File: src/rtl/frame_cmd_loader.sv
// frame_cmd_loader: on each rising edge of the frame request, snapshot the
// exposure/gain settings and push a 5-word sensor register-write sequence
// (exposure x3, gain, frame trigger) into the SPI command FIFO.
module frame_cmd_loader #(
  parameter logic [6:0] ADDR_EXP0 = 7'h2A,
  parameter logic [6:0] ADDR_EXP1 = 7'h2B,
  parameter logic [6:0] ADDR_EXP2 = 7'h2C,
  parameter logic [6:0] ADDR_GAIN = 7'h56,
  parameter logic [6:0] ADDR_TRIG = 7'h46,
  parameter logic [7:0] TRIG_VAL  = 8'h01
) (
  input  logic        clk,
  input  logic        rst,
  input  logic        nframe_in,
  input  logic [23:0] exp_time,
  input  logic [7:0]  gain,
  input  logic        fifo_full,
  output logic        fifo_wr_en,
  output logic [15:0] fifo_din,
  output logic        busy,
  output logic        done,
  output logic        overrun,
  output logic [15:0] frame_cnt
);

  localparam int unsigned IDX_W    = 3;
  localparam int unsigned EXP_W    = 24;
  localparam int unsigned GAIN_W   = 8;
  localparam int unsigned CNT_W    = 16;
  localparam int unsigned LAST_IDX = 4;

  typedef enum logic [1:0] {
    IDLE = 2'd0,
    PUSH = 2'd1,
    DONE = 2'd2
  } state_t;

  state_t             state;
  logic               nframe_d;
  logic [IDX_W-1:0]   idx;
  logic [EXP_W-1:0]   exp_q;
  logic [GAIN_W-1:0]  gain_q;
  logic               req;

  // Rising-edge detect on the request level
  assign req = nframe_in & ~nframe_d;

  // Write only from PUSH and never into a full FIFO
  assign fifo_wr_en = (state == PUSH) & ~fifo_full;

  // Command word decode from the current index and latched snapshot
  always_comb begin
    fifo_din = {1'b1, ADDR_TRIG, TRIG_VAL};
    case (idx)
      3'd0:    fifo_din = {1'b1, ADDR_EXP0, exp_q[7:0]};
      3'd1:    fifo_din = {1'b1, ADDR_EXP1, exp_q[15:8]};
      3'd2:    fifo_din = {1'b1, ADDR_EXP2, exp_q[23:16]};
      3'd3:    fifo_din = {1'b1, ADDR_GAIN, gain_q};
      default: fifo_din = {1'b1, ADDR_TRIG, TRIG_VAL};
    endcase
  end

  // Sequencer: accept request, push five words, report completion
  always_ff @(posedge clk or posedge rst) begin
    if (rst) begin
      state     <= IDLE;
      nframe_d  <= 1'b0;
      idx       <= '0;
      exp_q     <= '0;
      gain_q    <= '0;
      busy      <= 1'b0;
      done      <= 1'b0;
      overrun   <= 1'b0;
      frame_cnt <= '0;
    end else begin
      nframe_d <= nframe_in;
      done     <= 1'b0;
      case (state)
        IDLE: begin
          if (req) begin
            exp_q  <= exp_time;
            gain_q <= gain;
            idx    <= '0;
            busy   <= 1'b1;
            state  <= PUSH;
          end
        end
        PUSH: begin
          if (req) begin
            overrun <= 1'b1;
          end
          if (fifo_wr_en) begin
            if (idx == IDX_W'(LAST_IDX)) begin
              done  <= 1'b1;
              state <= DONE;
            end else begin
              idx <= idx + IDX_W'(1);
            end
          end
        end
        DONE: begin
          if (req) begin
            overrun <= 1'b1;
          end
          frame_cnt <= frame_cnt + CNT_W'(1);
          busy      <= 1'b0;
          state     <= IDLE;
        end
        default: begin
          busy  <= 1'b0;
          state <= IDLE;
        end
      endcase
    end
  end

endmodule
File: config.mk
export PLATFORM = ihp-sg13g2
export DESIGN_NAME = frame_cmd_loader
export DESIGN_NICKNAME = d
export VERILOG_FILES = /design/src/rtl/frame_cmd_loader.sv
export SDC_FILE = /design/constraint.sdc
export NUM_CORES = 1
export LEC_CHECK = 0
export BUFFER_PORTS_ARGS = -buffer_cell sg13g2_buf_1
export CAP_MARGIN = 20
export CORE_UTILIZATION = 45
export DETAILED_ROUTE_END_ITERATION = 8
export GPL_ROUTABILITY_DRIVEN = 0
export GPL_TIMING_DRIVEN = 0
export PLACE_DENSITY_LB_ADDON = 0.15
export SLEW_MARGIN = 20
export SYNTH_ARGS = -nofsm -noshare
export SYNTH_HDL_FRONTEND = slang
export SYNTH_SLANG_ARGS = --single-unit
export TNS_END_PERCENT = 50
File: constraint.sdc
create_clock -name clk -period 1.3 [get_ports clk]
set_input_delay 0.065 -clock clk [delete_from_list [all_inputs] [get_ports clk]]
set_output_delay 0.065 -clock clk [all_outputs]
set_load 0.05 [all_outputs]
# == After elaboration in Yosys (flattened, before gate mapping) ==
# Index checks and enable logic that the tools add are counted.
# totals
input_bits,36
word_cells,49
ramBits,0
mem_bits_ro,0
output_inout_bits,36
register_bits,57
latchBits,0
mem_count,0
# classes
reduce_logical,9
magnitude_cmp,0
addsub,2
n_shift,0
mux,14
mul,0
bitwise,5
n_div,0
eq_ne,10
# op_table
operator,n
$pmux W15 S4,1
$add A16 B1 Y16 const B,1
$mux W3,3
$eq A3 B2 Y1 const B,2
$mux W2,3
$ne A2 B2 Y1 const B,3
$pmux W3 S2,1
$reduce_and A2 Y1,3
$mux W1,4
$pmux W2 S2,1
$reduce_and A4 Y1,1
$add A3 B1 Y3 const B,1
$eq A3 B1 Y1 const B,1
$eq A3 B3 Y1 const B,1
$logic_not A3 Y1,1
$not A1 Y1,3
$reduce_and A3 Y1,1
$and A1 B1 Y1,2
$eq A2 B1 Y1 const B,1
$eq A2 B2 Y1 const B,1
$logic_not A2 Y1,1
$ne A2 B1 Y1 const B,1
$pmux W1 S2,1
$reduce_bool A2 Y1,1
$reduce_or A2 Y1,1

# == Depth between registers and ports, before layout ==
# logic_depth
depth_word,4
ltp_mapped,5
ltp_nobuf,5

# == Worst setup path before layout ==
# No wires, ideal clock.
# synth_path
kind,flip-flop to output port
from,register idx[1]
to,output port fifo_din[14]
slack_ps,87
t_arrival_ps,1148
required_ps,1235
path_buffers,2
path_stages_with_launch,5
cell_sequence,dfrbpq_1 > buf_1 > buf_2 > a21oi_1 > inv_1
# synth_between
elab_chain_cells,2
word_cells_on_any_way,5
classes_between,eq/ne (3); mux (1); reduce/logical (1)
# synth_rtl
item,line,rtl
start: declaration,40,logic [IDX_W-1:0] idx;
start signal: assignment,97,idx <= idx + IDX_W'(1);
"$eq A3 B2 Y1, or another cell as far along",54,case (idx)
$pmux W15 S4 (*),54,
end: declaration,19,"output logic [15:0] fifo_din,"
# Every way passes the cells marked *; elsewhere a longest branch is shown, timed or not.

# == Worst setup path after layout ==
# layout_path
from,register idx[0]
to,output port fifo_din[7]
# The elaborated chain is that of the path after synthesis.

==> impl_metrics.py <==
metrics = {
    "floorplan": {
        "tap_cells": 0,
        "num_rows": 26,
        "dieArea_um2": 18600,
        "start_util_pct": 46.6,
        "ioPinCount": 72,
        "die_w_um": 137,
        "core_area_um2": 9950,
        "die_y_um": 137,
    },
    "cells_and_area": {
        "final_area_um2": 6360,
        "stdcell_count": 340,
        "area_growth_syn_to_layout_pct": 36.9,
        "layout_common_cells": "79 x buf_1, 56 x dfrbpq_1, 34 x dlygate4sd3_1",
        "final_util_pct": 63.9,
        "layout-drive-gt1-share_pct": 11.5,
        "final_nets": 371,
        "layout_commonest_cell": "buf_1",
        "num_antenna_cells": 0,
    },
    "global_route": {
        "globalRouteOverflowTotal": 0,
        "track_usage_pct": 7.00,
        "grt_pass1_wl_um": 13800,
        "antenna_found_initial": 0,
        "grt_pass1_vias": 2009,
        "grt_max_degree": 17,
    },
    "timing": {
        "fin_crit_ns": 1.23,
        "skew_ns": 0.00198,
        "timing.fmax_ghz": 0.811,
        "worstMarginPinSlew_ns": 0.278,
        "drv_fanout": 1,
        "setup_viol": 0,
        "drv_slew": 0,
        "timing.final.ws_setup_ns": 0.0663,
        "period_share_pct": 94.9,
        "slew_headroom_pct": 88.9,
        "rsz0062_at_grt": "false",
        "final_hold_viol_count": 0,
    },
    "clocking": {
        "clk_path_buf_depth": 2,
        "tritoncts": "done",
        "clk_pin_slew_worst_paths_ns": 0.03,
        "clk_latency_ns": 0.32,
        "h-tree-depth": 4,
        "cts_buffers": 17,
        "cts_root_buf": "buf_4",
        "cts.sinks": 57,
    },
    "routing": {
        "wl_metal4_um": 4,
        "vias": 1795,
        "viasPerCell": 5.28,
        "wl_metal3_um": 3850,
        "first_pass_iters": 4,
        "wl_metal2_um": 5090,
        "drt_iter0_drc": 96,
        "wl_per_cell_um": 26.3,
        "drc": 0,
        "drtAntennaViolNets": 0,
        "totalWireLength_um": 8940,
    },
    "run": {
        "drv_cap": 0,
    },
    "run_status": {
        "status": "finished, violations left",
        "violations": "max-fanout violations",
    },
    "place": {
        "post_dp_cell_area_um2": 5270,
        "hpwlAfterDp_um": 6560,
        "placedCellCount": 282,
        "pre_cts_ws_ns": 0.0135,
        "portBuffers": 70,
    },
    "power_and_ir_drop": {
        "power.share.sequential_pct": 47.6,
        "total_power_w": 0.00714,
        "clockPowerShare_pct": 20.2,
        "power_switching_share_pct": 26.8,
        "power.density_nw_per_um2": 1120,
        "p_leak_nw": 275,
        "peakVddDrop_mv": 21.8,
        "p_int_w": 0.00522,
        "power.switching_w": 0.00191,
        "p_comb_share_pct": 32.2,
    },
    "logic_synthesis": {
        "yosys.area.top_type_share_pct": 60.2,
        "synth_comb_area_leader": "multiplexers",
        "yosysTopAreaCell": "dfrbpq_1",
        "yosysSeqAreaShare_pct": 60.2,
        "synth_compound_area_share_pct": 1.99,
        "ys_ff_latch": 57,
        "synth_warnings": 1,
        "syn_nets": 232,
        "synthXorXnorAreaFrac_pct": 5.00,
        "ys_types": 26,
        "synth_area_um2": 4640,
        "synth_area_leaders": "dfrbpq_1 60%, mux2_1 13%, mux4_1 6.6%, xnor2_1 3.8%, nand2_1 2.3%",
        "yosys.area_share.simple_pct": 10.6,
        "syn_avg_cell_area_um2": 23.7,
        "synthesis.instances": 196,
        "synthMuxAreaShare_pct": 19.1,
    },
    "worst_setup_path": {
        "critPathLaunchType": "register",
        "reg2regPathDepth": 6,
        "criticalPathCategory": "register to output port",
        "critPathCaptureType": "output port",
        "required_ns": 1.24,
        "arrival_ns": 1.17,
        "worst-path-max-fanout": 8,
    },
    "hold_path": {
        "hp-class": "input port to asynchronous set/reset pin",
    },
}
-- synth_stat cells --
cell type / count
xnor2_1: 12
nand2_1: 15
nor2_1: 6
mux4_1: 8
o21ai_1: 7
buf_2: 4
nand2b_2: 1
dfrbpq_1: 57
nor3_2: 2
nand3b_1: 1
a22oi_1: 1
nor3_1: 2
or2_1: 2
nand2b_1: 4
nor2b_1: 5
nor4_1: 1
buf_1: 3
nand4_1: 3
nand3_1: 6
xor2_1: 4
inv_1: 7
and2_1: 7
a21oi_1: 2
mux2_1: 32
tiehi: 1
buf_4: 3
-- state kept, by name (all words and copies together) (netlist names) --
register	cells
exp_q	24
frame_cnt	16
gain_q	8
idx	3
state	2
busy	1
done	1
nframe_d	1
overrun	1
-- power groups by stage --
stage	Combinational (W)	Clock [W]	Sequential (W)
after floorplan	0.00158	0	0.00342
after global placement	0.00202	0	0.00342
after detailed placement	0.00207	0	0.00342
after CTS	0.00222	0.00147	0.00342
after global routing	0.00244	0.00156	0.00345
final	0.00230	0.00144	0.00340
-- metrics by stage --
step	hold WS (ns)	setup TNS (ns)
6_report	0.122	0
5_1_grt	0.134	0
4_1_cts	0.119	0
3_5_place_dp	0.170	0
3_3_place_gp	0.161	-22.04
2_1_floorplan	0.0972	0
-- cells by family after synthesis --
family          after synthesis
compound gates               10
xor+xnor                     16
buf+inv                      17
flops                        57
mux                          40
other cells                   1
simple gates                 55
-- path summary, 6_finish.rpt --
kind	startpoint	endpoint	slack (ns)
max in group asynchronous	rst	exp_q[20]	0.74
worst max-delay path	idx[0]	fifo_din[7]	0.07
worst max register to register	state[1]	gain_q[4]	0.08
worst min-delay path	rst	idx[1]	0.12
min in group clk	nframe_in	nframe_d	0.21
worst min register to register	overrun	overrun	0.28
-- repair_timing --
| action | in CTS | in global routing |
|---|---|---|
| resized for setup | 13 | 7 |
| endpoints found under the setup margin | 14 | 13 |
| cloned | 0 | 0 |
| endpoints found under the hold margin | 35 | 0 |
| setup buffers | 0 | 1 |
| hold buffers | 34 | 0 |
| pin swaps | 0 | 0 |
-- cell type report --
| type | count | area [um2] |
|---|---|---|
| inverters | 7 | 38.1 |
| flip-flops and latches | 57 | 2790 |
| clock buffers | 17 | 392 |
| repair buffers | 121 | 1260 |
| plain buffers | 9 | 123 |
| tie cells | 1 | 7.26 |
| fillers | 486 | 3600 |
| clock inverters | 7 | 38.1 |
| multi-input cells | 121 | 1700 |
-- worst max-delay path, stage by stage (launching register included) --
cell and delay, ns:
dfrbpq_1 0.19, buf_8 0.09, buf_8 0.08, buf_8 0.08, mux4_1 0.21, and2_2 0.10, buf_8 0.09
-- layer usage --
metal	track usage (%)	part of all wire, %
Metal5	0	0
Metal4	0	0.045
Metal3	11.3	43
Metal2	17.3	57
No activity file was read; power rests on OpenSTA's default activity.
